### config.mk
export PLATFORM = asap7
export DESIGN_NAME = branch_resolve_ctrl
export DESIGN_NICKNAME = d
export VERILOG_FILES = /design/src/rtl/branch_resolve_ctrl_pkg.sv /design/src/rtl/branch_resolve_ctrl_bht.sv /design/src/rtl/branch_resolve_ctrl.sv
export SDC_FILE = /design/constraint.sdc
export NUM_CORES = 1
export LEC_CHECK = 0
export ABC_AREA = 1
export BUFFER_PORTS_ARGS = -buffer_cell BUFx3_ASAP7_75t_R
export CAP_MARGIN = 20
export CORE_ASPECT_RATIO = 2
export CORE_MARGIN = 0.5
export CORE_UTILIZATION = 60
export CORNER = WC
export CTS_BUF_LIST = BUFx16f_ASAP7_75t_R
export DETAILED_ROUTE_END_ITERATION = 6
export GPL_TIMING_DRIVEN = 0
export PLACE_DENSITY_LB_ADDON = 0.15
export SLEW_MARGIN = 10
export SYNTH_ARGS = -nofsm -noshare
export SYNTH_HDL_FRONTEND = slang
export SYNTH_SLANG_ARGS = --single-unit
### constraint.sdc
# times in ps, capacitances in fF
create_clock -name clk -period 870 [get_ports clk]
set_input_delay 87 -clock clk [delete_from_list [all_inputs] [get_ports clk]]
set_output_delay 87 -clock clk [all_outputs]
set_load 1 [all_outputs]
### src/rtl/branch_resolve_ctrl_pkg.sv
// branch_resolve_ctrl_pkg: shared FSM states, BHT counter encodings and helpers
package branch_resolve_ctrl_pkg;

    typedef enum logic {IDLE, FLUSH} state_t;

    localparam logic [1:0] SNT       = 2'd0;
    localparam logic [1:0] WNT       = 2'd1;
    localparam logic [1:0] WT        = 2'd2;
    localparam logic [1:0] ST        = 2'd3;
    localparam logic [1:0] BHT_RESET = WNT;

    localparam int INSTR_BYTES = 4;

    function automatic logic [1:0] sat_update(input logic [1:0] cnt, input logic taken);
        return taken ? ((cnt == ST) ? ST : cnt + 2'd1) : ((cnt == SNT) ? SNT : cnt - 2'd1);
    endfunction

endpackage

### src/rtl/branch_resolve_ctrl_bht.sv
// bht_table: 2-bit saturating branch history table, async read, sync update
module bht_table
    import branch_resolve_ctrl_pkg::*;
#(
    parameter int IDX_W = 4
) (
    input  logic             clk,
    input  logic             rst_n,
    input  logic [IDX_W-1:0] rd_idx,
    output logic             rd_taken,
    input  logic             wr_en,
    input  logic [IDX_W-1:0] wr_idx,
    input  logic             wr_taken
);

    logic [1:0] tbl [2**IDX_W];

    assign rd_taken = tbl[rd_idx][1];

    // counters start weakly not-taken and train toward each resolved outcome
    always_ff @(posedge clk or negedge rst_n) begin
        if (!rst_n) begin
            for (int i = 0; i < 2**IDX_W; i++) tbl[i] <= BHT_RESET;
        end else if (wr_en) begin
            tbl[wr_idx] <= sat_update(tbl[wr_idx], wr_taken);
        end
    end

endmodule

### src/rtl/branch_resolve_ctrl.sv
// branch_resolve_ctrl: IF branch prediction, EX resolution, redirect and flush control
module branch_resolve_ctrl
    import branch_resolve_ctrl_pkg::*;
#(
    parameter int XLEN         = 32,
    parameter int IDX_W        = 4,
    parameter int FLUSH_CYCLES = 2,
    parameter int CNT_W        = 16
) (
    input  logic             clk,
    input  logic             rst_n,
    input  logic [XLEN-1:0]  if_pc,
    input  logic             if_is_branch,
    input  logic [XLEN-1:0]  if_target,
    output logic             pred_taken,
    output logic [XLEN-1:0]  pred_target,
    input  logic             ex_valid,
    input  logic             ex_branch,
    input  logic [XLEN-1:0]  ex_pc,
    input  logic [XLEN-1:0]  ex_target,
    input  logic             ex_taken,
    input  logic             ex_pred_taken,
    input  logic             stall,
    output logic             redirect_valid,
    output logic [XLEN-1:0]  redirect_pc,
    output logic             flush_ifid,
    output logic             flush_idex,
    output logic             busy,
    output logic [CNT_W-1:0] mispredict_count
);

    state_t     state, state_d;
    logic [2:0] cnt, cnt_d;
    logic       rd_taken;
    logic       res, mis;

    // wrong-path branches seen while flushing never resolve
    assign res = ex_valid & ex_branch & ~stall & (state == IDLE);
    assign mis = res & (ex_taken != ex_pred_taken);

    assign pred_taken  = if_is_branch & rd_taken;
    assign pred_target = pred_taken ? if_target : if_pc + XLEN'(INSTR_BYTES);

    bht_table #(.IDX_W(IDX_W)) u_bht (
        .clk      (clk),
        .rst_n    (rst_n),
        .rd_idx   (if_pc[IDX_W+1:2]),
        .rd_taken (rd_taken),
        .wr_en    (res),
        .wr_idx   (ex_pc[IDX_W+1:2]),
        .wr_taken (ex_taken)
    );

    // flush FSM state register
    always_ff @(posedge clk or negedge rst_n) begin
        if (!rst_n) begin
            state <= IDLE;
            cnt   <= '0;
        end else begin
            state <= state_d;
            cnt   <= cnt_d;
        end
    end

    // flush length counts only non-stalled cycles
    always_comb begin
        state_d    = state;
        cnt_d      = cnt;
        if (state == IDLE) begin
            state_d = mis ? FLUSH : IDLE;
            cnt_d   = mis ? 3'(FLUSH_CYCLES) : cnt;
        end else if (!stall) begin
            state_d = (cnt == 3'd1) ? IDLE : FLUSH;
            cnt_d   = cnt - 3'd1;
        end
        flush_ifid = (state == FLUSH);
        flush_idex = (state == FLUSH);
        busy       = (state == FLUSH);
    end

    // redirect raised after a mispredict, held until fetch consumes it in a non-stalled cycle
    always_ff @(posedge clk or negedge rst_n) begin
        if (!rst_n) begin
            redirect_valid <= 1'b0;
            redirect_pc    <= '0;
        end else if (mis) begin
            redirect_valid <= 1'b1;
            redirect_pc    <= ex_taken ? ex_target : ex_pc + XLEN'(INSTR_BYTES);
        end else if (!stall) begin
            redirect_valid <= 1'b0;
        end
    end

    // saturating mispredict counter
    always_ff @(posedge clk or negedge rst_n) begin
        if (!rst_n) mispredict_count <= '0;
        else if (mis && mispredict_count != '1) mispredict_count <= mispredict_count + 1'b1;
    end

endmodule

After elaboration in Yosys (flattened, before gate mapping)
Index checks and enable logic that the tools add are counted.
Widths: inputs -> output; s select.
{"block": "op_classes", "n_bitwise": 9, "n_eq_ne": 6, "n_lt_le_gt_ge": 3, "reduce_logical": 5, "n_mux": 23, "n_addsub": 6}
{"cell": "$add 32x3->32 const B", "count": 2}
{"cell": "$mux 32", "count": 2}
{"cell": "$bwmux 32", "count": 1}
{"cell": "$add 16x1->16 const B", "count": 1}
{"cell": "$bmux 2 s4", "count": 2}
{"cell": "$mux 2", "count": 8}
{"cell": "$ne 16x16->1 const B", "count": 1}
{"cell": "$ge 5x5->1 const B", "count": 2}
{"cell": "$not 4->5", "count": 2}
{"cell": "$mux 3", "count": 3}
{"cell": "$demux 2 s4", "count": 1}
{"cell": "$mux 1", "count": 6}
{"cell": "$and 1x1->1", "count": 5}
{"cell": "$lt 5x1->1 const B", "count": 1}
{"cell": "$eq 3x1->1 const B", "count": 1}
{"cell": "$sub 3x1->3 const B", "count": 1}
{"cell": "$add 2x1->2 const B", "count": 1}
{"cell": "$eq 2x2->1 const B", "count": 1}
{"cell": "$logic_and 1x1->1", "count": 2}
{"cell": "$logic_not 2->1", "count": 1}
{"cell": "$ne 2x1->1 const B", "count": 1}
{"cell": "$ne 2x2->1 const B", "count": 1}
{"cell": "$not 1->1", "count": 2}
{"cell": "$reduce_and 2->1", "count": 1}
{"cell": "3 further kinds", "count": 3}
{"block": "totals", "ff_bits": 85}

Depth between registers and ports, before layout
Gate-level depths: netlist of run 1.
{"block": "logic_depth", "word_depth": 8, "ltp_mapped": 11}

Hierarchy
Synthesis of run 1 repeated with hierarchy kept, for this count alone.
{"block": "unflattened", "hier_cells": 993, "hier_area_um2": 116.509}
{"module": "branch_resolve_ctrl", "seq_area_each_um2": 20.091, "instances": 1, "cells_per_inst": 731, "area_each_um2": 82.756}
{"module": "bht_table", "seq_area_each_um2": 12.131, "instances": 1, "cells_per_inst": 262, "area_each_um2": 33.753}

Least setup slack after synthesis of run 1
No wires, ideal clock.
{"block": "synth_path", "path_type": "input port to output port", "startpoint": "input if_pc[3]", "endpoint": "output pred_target[10]", "path_slack_ps": 379.3, "n_path_buf": 3, "arrival_ps": 403.7, "cell_stages": 10, "cell_sequence": "BUFx3 NAND2x2 OAI22x1 OAI21x1 AND2x2 AOI21x1 BUFx3 BUFx3 NAND2x1 OAI21x1"}
{"block": "synth_via", "elab_chain_len": 6, "word_cells_on_any_way": 7, "cone_classes": "1 x add/sub; 4 x mux; 2 x bitwise"}
{"element": "start: declaration", "line": "branch_resolve_ctrl.sv:12", "source": "input logic [XLEN-1:0] if_pc,"}
{"element": "branches (longest 5 deep; another with $add 32x3->32)"}
{"element": "$mux 32 *", "line": "branch_resolve_ctrl.sv:42", "source": "assign pred_target = pred_taken ? if_target : if_pc + XLEN'(INSTR_BYTES);"}
{"element": "end: declaration", "line": "branch_resolve_ctrl.sv:16", "source": "output logic [XLEN-1:0] pred_target,"}
Mark *: on every way between the ends. The select of a mux whose other input is x is not followed.

Worst setup path in the final report of run 1
{"block": "layout_path", "startpoint": "register u_bht.tbl[13] (netlist bit)", "endpoint": "output pred_target[14]"}
{"block": "layout_via", "elab_chain_len": 5}
{"element": "start: declaration", "line": "branch_resolve_ctrl_bht.sv:16", "source": "logic [1:0] tbl [2**IDX_W];"}
{"element": "start signal: indexed assignment", "line": "branch_resolve_ctrl_bht.sv:25", "source": "tbl[wr_idx] <= sat_update(tbl[wr_idx], wr_taken);"}
{"element": "$bmux 2 s4", "line": "branch_resolve_ctrl_bht.sv:18", "source": "assign rd_taken = tbl[rd_idx][1];"}
{"element": "$mux 2 (implied by the code) (2 in a row)", "line": "branch_resolve_ctrl_bht.sv:18"}
{"element": "$and 1x1->1", "line": "branch_resolve_ctrl.sv:41", "source": "assign pred_taken = if_is_branch & rd_taken;"}
{"element": "$mux 32", "line": "branch_resolve_ctrl.sv:42"}
No other way between the ends. The select of a mux whose other input is x is not followed.

==> impl_metrics.json, run 1 <==
{
  "status": "complete, no violations",
  "ys_seq_elements": 85,
  "cts_tree": "built",
  "setup_slack_ps": 287.7,
  "stdcell_area_um2": 145.2,
  "synth_area_um2": 114.6,
  "dieArea_um2": 221.3,
  "wl_m2_um": 846,
  "syn_area_per_cell_um2": 0.1207,
  "syn_inst": 949,
  "tightest_slew_ps": 137.4,
  "wl_m3_um": 1251,
  "ctsResizeCount": 0,
  "place_ws_ps": 296.9,
  "setup_viol": 0,
  "core_area_um2": 189.0,
  "finalCritPeriodShare": 0.6693,
  "place_inst": 1393,
  "drive_above_1_share": 0.3038,
  "crit_slowest_cell": "DFFASRHQNx1",
  "fin_crit_ps": 582.3,
  "critPathMaxStageDelay_ps": 105,
  "rsz0062_at_grt": "false",
  "switching_share": 0.3560,
  "cts_root_buf": "BUFx16f",
  "leakage_nw": 1497,
  "r2r.worst_path.cells": 7,
  "start_util": 0.6064,
  "die-height_um": 20.54,
  "htree_num_levels": 3,
  "yosys_warnings": 1,
  "cts_buffers": 9,
  "fmax_mhz": 1717,
  "r2r-start": "mispredict_count[0]",
  "remaining_drc_errors": 0,
  "synth_top_cell_area_share": 0.2812,
  "crit_fanout": 10,
  "yosysUniqueCellTypes": 39,
  "power.switching_mw": 0.1569,
  "path_cells": "AND2x2, AOI211x1, OAI21x1, AND2x2, AOI21x1, BUFx3, BUFx3, NAND2x1, OAI21x1, BUFx3",
  "reg2reg_slack_ps": 353,
  "seq_power_share": 0.337,
  "grt_pass1_wl_um": 4142,
  "rows": 72,
  "dr.pass1.iters": 4,
  "wl_m4_um": 319,
  "grt_usage": 0.1450,
  "clk_latency_ps": 67,
  "drv_cap": 0,
  "crit_type": "reg -> out",
  "min_path_type": "in -> async",
  "postCtsHoldBufs": 0,
  "holdWs_ps": 26.53,
  "wire_per_inst_um": 1.841,
  "internal_power_mw": 0.2823,
  "yosysTopAreaCell": "DFFASRHQNx1",
  "grt_max_degree": 34,
  "n_fill_cell": 1038,
  "power_density_nw_per_um2": 3035,
  "cp_top_family": "buffers and inverters",
  "crit_start": "u_bht.tbl[13]",
  "crit_path_frequent_cell": "BUFx3",
  "grt_pass1_vias": 8956,
  "skew_ps": 5.454,
  "worst_ir_drop_vdd_mv": 1.897,
  "drtAntennaViolNets": 0,
  "vias": 9406,
  "synth_ff_type": "DFFASRHQNx1",
  "syn_to_final_growth_pct": 26.73,
  "place_congestion": 0.5692,
  "clock_sinks": 85,
  "slew_headroom": 0.5706,
  "fin_cells": 1408,
  "synth-seq-area-share": 0.2812,
  "start_kind": "register",
  "synthArstFlopShare": 1.000,
  "required_ps": 783,
  "dr.first_iter.drc_count": 148,
  "dpl.hpwl_um": 2168,
  "timing.rr.end": "mispredict_count[12]",
  "grt.overflow.total": 0,
  "place_area_um2": 141.8,
  "via_per_inst": 6.680,
  "path_depth": 10,
  "setup_tns_ps": 0,
  "worst-path-buf-inv": 3,
  "clock_path_buffers": 2,
  "pin_count": 221,
  "finalHoldViolations": 0,
  "cp-end-kind": "primary output",
  "path_clk_slew_ps": 18,
  "drt-total-wl_um": 2592,
  "slew_viol_final": 0,
  "postCtsSetupBuffers": 0,
  "pwr-share-comb": 0.445,
  "antenna_cells": 0,
  "synth_area_leaders": "DFFASRHQNx1 28%, NAND2x1 11%, NOR2x1 11%",
  "critical_path_arrival_ps": 495,
  "layout.nets": 1396,
  "clockPowerShare": 0.218,
  "port-buffer-count": 214,
  "die_x_um": 10.77
}
## layout by cell type, fill, tap and decap left out, types with 4 or more instances in the layout
master,n
NOR2x1,143
NAND3x1,6
NOR2x2,5
DFFASRHQNx1,85
TIEHIx1,85
AOI21x1,72
INVx2,6
AO21x1,19
NAND2x1,149
AND2x2,22
BUFx2,16
NOR3x1,5
XOR2x2,31
INVx1,133
AND3x1,30
AOI22x1,11
OR3x1,8
INVx4,4
XNOR2x2,13
OAI21x1,83
BUFx16f,11
BUFx3,224
AO22x1,5
OAI22x1,13
OA21x2,25
BUFx6f,4
OA211x2,4
AND4x1,29
## area by class of cell
cell class	instances	area [um^2]	area share
Sequential cell	85	32.22	0.2219
Timing Repair Buffer	216	19.39	0.1335
Tie cell	85	3.718	0.02560
Tap cell	144	4.199	0.02892
Inverter	141	6.357	0.04378
Buffer	36	3.718	0.02560
Clock buffer	9	2.887	0.01988
Multi-Input combinational cell	686	72.24	0.4975
Clock inverter	6	0.4811	0.003313
## Yosys cell counts, drive strengths merged (2+ instances only)
master,count
OA21,25
NAND3,8
OA211,4
OAI22,13
BUF,36
OAI21,83
XOR2,31
AOI22,11
AND2,22
NOR3,5
OR2,3
AOI211,2
AND4,29
AO22,6
AND3,30
INV,141
NAND2,151
XNOR2,13
AOI21,72
OR3,8
NOR2,148
DFFASRHQN,85
AO21,19
## per-layer routing
layer	track usage	up-vias
M7	0	-
M6	0	0
M5	0.05964	2
M4	0.02290	178
M3	0.2792	743
M2	0.3536	4890
M1	-	3593
## how the worst max path moves through the flow
| stage | endpoint | slack (ps) |
|---|---|---|
| 2_1_floorplan | pred_target[10] | 379 |
| 3_3_place_gp | pred_target[14] | 301 |
| 3_5_place_dp | pred_target[14] | 297 |
| 4_1_cts | pred_target[14] | 285 |
| 5_1_grt | pred_target[18] | 267 |
| 6_report | pred_target[14] | 288 |
## cells by family after synthesis
logic type / after synthesis / synth area share
AOI/OAI and AO/OA: 237 / 0.2418
xor gates and xnor gates: 44 / 0.06159
buffers and inverters: 177 / 0.08792
DFF: 85 / 0.2812
other: 1 / 0.0003817
and+or+nand+nor: 405 / 0.3271
## through the flow
step                power, mW    util
floorplan              0.2745       -
global placement       0.3411  0.7471
detailed placement     0.3454  0.7507
CTS                    0.4417  0.7685
global route           0.4552  0.7685
finish                 0.4407  0.7685
## flip-flops by register name (all words and copies together), names as in the netlist
name and flops:
redirect_pc 32, u_bht.tbl 32, mispredict_count 16, cnt 3, busy 1, redirect_valid 1
## power by group through the flow
stage	logic (mW)	registers, mW	clock network [mW]
3_5_place_dp	0.196	0.150	0
6_report	0.196	0.149	0.0960
4_1_cts	0.197	0.149	0.0965
3_3_place_gp	0.192	0.149	0
2_1_floorplan	0.128	0.147	0
5_1_grt	0.206	0.150	0.0987
No activity file was read; power rests on OpenSTA's default activity.
==> run 2, diff against run 1 <==
--- a/config.mk
+++ b/config.mk
@@ -10,7 +10,7 @@
 export CAP_MARGIN = 20
 export CORE_ASPECT_RATIO = 2
 export CORE_MARGIN = 0.5
-export CORE_UTILIZATION = 60
+export CORE_UTILIZATION = 56
 export CORNER = WC
 export CTS_BUF_LIST = BUFx16f_ASAP7_75t_R
 export DETAILED_ROUTE_END_ITERATION = 6
==> constraint.sdc (replaced) <==
# times in ps, capacitances in fF
create_clock -name clk -period 582 [get_ports clk]
set_input_delay 58.2 -clock clk [delete_from_list [all_inputs] [get_ports clk]]
set_output_delay 58.2 -clock clk [all_outputs]
set_load 1 [all_outputs]
==> run 2 against run 1 <==
  * Largest cell class unchanged
  * Worst hold slack got worse by 6.4 ps
  * Worst setup slack worse by 260 ps
  * Via count fell by 1.3%
==> impl_metrics.json, run 2 (synthesis results as in run 1) <==
{
  "status": "complete, no violations",
  "crit_fanout": 10,
  "grt_pass1_wl_um": 4317,
  "utilization": 0.7267,
  "multi_input_area_um2": 72.24,
  "dieArea_um2": 235.9,
  "power_density_nw_per_um2": 4558,
  "finalPower_mw": 0.6647,
  "required_ps": 524,
  "place_congestion": 0.5623,
  "place_area_um2": 142.1,
  "htree_num_levels": 3,
  "grt.overflow.total": 0,
  "layout.nets": 1397,
  "holdWs_ps": 20.18,
  "place_inst": 1397,
  "setup_viol": 0,
  "finalHoldViolations": 0,
  "tightest_slew_ps": 138.6,
  "syn_to_final_growth_pct": 27.27,
  "top_regs": "redirect_pc x32, u_bht.tbl x32, mispredict_count x16",
  "setup_slack_ps": 24.15,
  "cp-end-kind": "primary output",
  "dr.pass1.iters": 4,
  "via_per_inst": 6.569,
  "layout_common_cells": "224 x BUFx3, 149 x NAND2x1, 143 x NOR2x1",
  "drtAntennaViolNets": 0,
  "finalCritPeriodShare": 0.9585,
  "cts_tree": "built",
  "start_util": 0.5710,
  "setup_tns_ps": 0,
  "die_x_um": 11.11,
  "slew_viol_final": 0,
  "cts_buffers": 9,
  "clk_latency_ps": 68,
  "drv_cap": 0,
  "pwr-share-comb": 0.445,
  "grt_pass1_vias": 9049,
  "die-height_um": 21.23,
  "drive_above_1_share": 0.3043,
  "pin_count": 221,
  "clock_path_buffers": 2,
  "start_kind": "register",
  "final_common_cell": "BUFx3",
  "grt_max_degree": 45,
  "switching_share": 0.3604,
  "vias": 9282,
  "core_area_um2": 200.7,
  "worst_ir_drop_vdd_mv": 2.799,
  "path_clk_slew_ps": 17,
  "cts_root_buf": "BUFx16f",
  "skew_ps": 5.381,
  "place_ws_ps": 60.43,
  "power.switching_mw": 0.2395,
  "dpl.hpwl_um": 2370,
  "slew_headroom": 0.5668,
  "critical_path_arrival_ps": 500,
  "wire_per_inst_um": 1.950,
  "grt_usage": 0.1445,
  "antenna_cells": 0,
  "drt-total-wl_um": 2756,
  "min_path_type": "in -> async",
  "remaining_drc_errors": 0,
  "dr.first_iter.drc_count": 110,
  "fmax_mhz": 1793,
  "fin_crit_ps": 557.9,
  "fin_cells": 1413,
  "clockPowerShare": 0.221,
  "seq_power_share": 0.334,
  "stdcell_area_um2": 145.8,
  "rsz0062_at_grt": "false",
  "n_fill_cell": 1156,
  "clock_sinks": 85,
  "rows": 74,
  "crit_type": "reg -> out",
  "leakage_nw": 1503,
  "internal_power_mw": 0.4236,
  "ff_latch_area_um2": 32.22,
  "port-buffer-count": 214
}
## run 2: changes by cell type in the layout (fill, tap and decap cells not counted), sizes merged
cell / before / now
INV: 147 / 146
BUF: 261 / 262
CKINVDC: 0 / 1
## run 2: worst paths after layout
kind | start | depth (start not counted) | slack [ps] | end
max | u_bht.tbl[5] | 10 | 24 | pred_target[15]
min | rst_n | 2 | 20 | u_bht.tbl[13]
max reg2reg | mispredict_count[0] | 7 | 83 | mispredict_count[12]
min reg2reg | redirect_pc[17] | 1 | 83 | redirect_pc[17]
max in group asynchronous | rst_n | 3 | 453 | redirect_pc[22]
min in group clk | ex_target[23] | 3 | 22 | redirect_pc[23]
## run 2: critical path, cell delays in order, from the launching register on
cell         delay [ps]
DFFASRHQNx1         103
AND2x2               45
AOI211x1             28
OAI21x1              20
AND2x2               32
AOI21x1              20
BUFx3                50
BUFx3                60
NAND2x1              25
OAI21x1              14
BUFx3                30
## run 2: repair_timing
| item | CTS | global route |
|---|---|---|
| gates resized for setup | 0 | 0 |
| setup buffers | 0 | 0 |
| hold buffers | 1 | 0 |
| hold endpoints to repair | 14 | 0 |
## run 2: layer usage
metal / share of wire / routed length, um / vias to the layer above / track usage
M3: 0.60 / 1666 / 519 / 0.3621
M6: 0 / 0 / 0 / 0
M1: - / - / 3595 / -
M4: 0.082 / 227 / 119 / 0.03073
M2: 0.28 / 758 / 5049 / 0.2526
M5: 0.038 / 104 / 0 / 0.04012
M7: 0 / 0 / - / 0
## run 2: power by group through the flow
| stage | clock network [mW] | registers, mW | logic, mW |
|---|---|---|---|
| floorplan | 0 | 0.219 | 0.191 |
| global placement | 0 | 0.223 | 0.291 |
| detailed placement | 0 | 0.224 | 0.295 |
| CTS | 0.148 | 0.222 | 0.297 |
| global route | 0.153 | 0.225 | 0.310 |
| finish | 0.147 | 0.222 | 0.296 |
## run 2: area by class of cell
type / count / share of cell area
tap: 148 / 0.02959
sequential: 85 / 0.2210
tie: 85 / 0.02549
clock buffer: 9 / 0.01980
inverter: 141 / 0.04359
timing repair buffer: 217 / 0.1343
buffer: 36 / 0.02549
multi-input combinational: 686 / 0.4954
clock inverter: 6 / 0.005399
==> run 3, diff against run 2 <==
--- a/config.mk
+++ b/config.mk
@@ -10,7 +10,7 @@
 export CAP_MARGIN = 20
 export CORE_ASPECT_RATIO = 2
 export CORE_MARGIN = 0.5
-export CORE_UTILIZATION = 56
+export CORE_UTILIZATION = 40
 export CORNER = WC
 export CTS_BUF_LIST = BUFx16f_ASAP7_75t_R
 export DETAILED_ROUTE_END_ITERATION = 6
==> run 3 against run 2 <==
  * Critical path depth is the same
  * Clock-buffer cell count did not move
  * Cell count is 2.1% higher
  * Die area up 37%
  * Total power shrank 1.5%
  * Worst hold slack worse by 0.15 ps
  * Largest cell class unchanged
==> impl_metrics.json, run 3 (synthesis results as in run 1) <==
{
  "m3_usage": 0.2073,
  "path_clk_slew_ps": 16,
  "place_ws_ps": 64.81,
  "finalPower_mw": 0.6549,
  "fmax_mhz": 1801,
  "ctsResizeCount": 0,
  "syn_to_final_growth_pct": 27.57,
  "wl_m3_um": 1320,
  "top_usage_layer": "M2",
  "wl_m4_um": 271,
  "start_kind": "register",
  "status": "complete, no violations",
  "drt-total-wl_um": 2742,
  "min_path_type": "in -> async",
  "setup_viol": 0,
  "clock_path_buffers": 2,
  "rows": 88,
  "grt.overflow.total": 0,
  "skew_ps": 5.377,
  "grt_usage": 0.1047,
  "htree_num_levels": 3,
  "finalCritPeriodShare": 0.9542,
  "cts_buffers": 9,
  "gr-usage-m4": 0.02889,
  "core_area_um2": 282.3,
  "clock_sinks": 85,
  "dr.first_iter.drc_count": 104,
  "tightest_slew_ps": 143.1,
  "setup_slack_ps": 26.65,
  "dpl.hpwl_um": 2274,
  "remaining_drc_errors": 0,
  "dieArea_um2": 323.3,
  "clk_latency_ps": 68,
  "wire_per_inst_um": 1.902,
  "drv_cap": 0,
  "cts_root_buf": "BUFx16f",
  "utilization": 0.5179,
  "die_x_um": 12.97,
  "power_density_nw_per_um2": 4480,
  "place_congestion": 0.5627,
  "start_util": 0.4059,
  "fin_crit_ps": 555.3,
  "ff_latch_area_um2": 32.22,
  "pin_count": 221,
  "grtUsagem2": 0.2459,
  "n_fill_cell": 1643,
  "drive_above_1_share": 0.3041,
  "grt_max_degree": 37,
  "vias": 9201,
  "crit_type": "reg -> out",
  "r2r.worst_path.cells": 8,
  "critical_path_arrival_ps": 497,
  "grt_pass1_vias": 8775,
  "die-height_um": 24.93,
  "leakage_nw": 1497,
  "postCtsSetupBuffers": 0,
  "slew_headroom": 0.5529,
  "slew_viol_final": 0,
  "top_regs": "redirect_pc x32, u_bht.tbl x32, mispredict_count x16",
  "rsz0062_at_grt": "false",
  "via_per_inst": 6.381,
  "setup_tns_ps": 0,
  "worst_ir_drop_vdd_mv": 1.671,
  "postCtsHoldBufs": 1,
  "grt_pass1_wl_um": 4322,
  "cp-end-kind": "primary output",
  "port-buffer-count": 214,
  "antenna_cells": 0,
  "cts_tree": "built",
  "layout_common_cells": "224 x BUFx3, 149 x NAND2x1, 143 x NOR2x1",
  "drtAntennaViolNets": 0,
  "multi_input_area_um2": 72.24,
  "final_common_cell": "BUFx3",
  "finalHoldViolations": 0,
  "required_ps": 524,
  "dr.pass1.iters": 3,
  "wl_m2_um": 1037,
  "layout.nets": 1397,
  "crit_fanout": 10
}
run 3: final timing paths:
check | start | end | slack, ps
setup / recovery | u_bht.tbl[13] | pred_target[19] | 27
hold / removal | rst_n | u_bht.tbl[31] | 20
setup reg to reg | busy | redirect_pc[25] | 69
hold reg to reg | redirect_pc[26] | redirect_pc[26] | 83
max in group asynchronous | rst_n | u_bht.tbl[10] | 447
min in group clk | ex_target[12] | redirect_pc[12] | 25
run 3: stage by stage:
step           std cells  hold WS, ps  instance area, um^2
2_1_floorplan       1033        15.36                118.3
3_3_place_gp        1423        82.80                142.1
3_5_place_dp        1425        69.65                142.8
4_1_cts             1442        17.35                146.2
5_1_grt             1442        18.64                146.2
6_report            1442        20.03                146.2
run 3: report_power, final:
group | internal [mW] | leakage (nW) | switching (mW)
combinational | 0.147 | 1230 | 0.143
sequential | 0.189 | 195 | 0.0332
clock | 0.0856 | 69.3 | 0.0561
total | 0.421 | 1500 | 0.232
run 3: worst max-delay path: stages, from the launching register on:
cell	delay (ps)
DFFASRHQNx1	106
AND2x2	46
AOI211x1	24
OAI21x1	18
AND2x2	33
AOI21x1	21
BUFx3	50
BUFx3	59
NAND2x1	25
OAI21x1	15
BUFx3	30
run 3: routing by layer:
| metal | share of wire | vias to the layer above |
|---|---|---|
| M3 | 0.48 | 548 |
| M6 | 0 | 0 |
| M5 | 0.041 | 2 |
| M4 | 0.099 | 116 |
| M2 | 0.38 | 4939 |
| M1 | - | 3596 |
| M7 | 0 | - |
run 3: final cells by class:
type                       count  area share
tie                           85     0.02543
sequential                    85      0.2204
clock inverter                 7    0.002992
buffer                        36     0.02543
multi-input combinational    686      0.4942
clock buffer                   9     0.01975
tap                          176     0.03511
timing repair buffer         217      0.1332
inverter                     141     0.04349
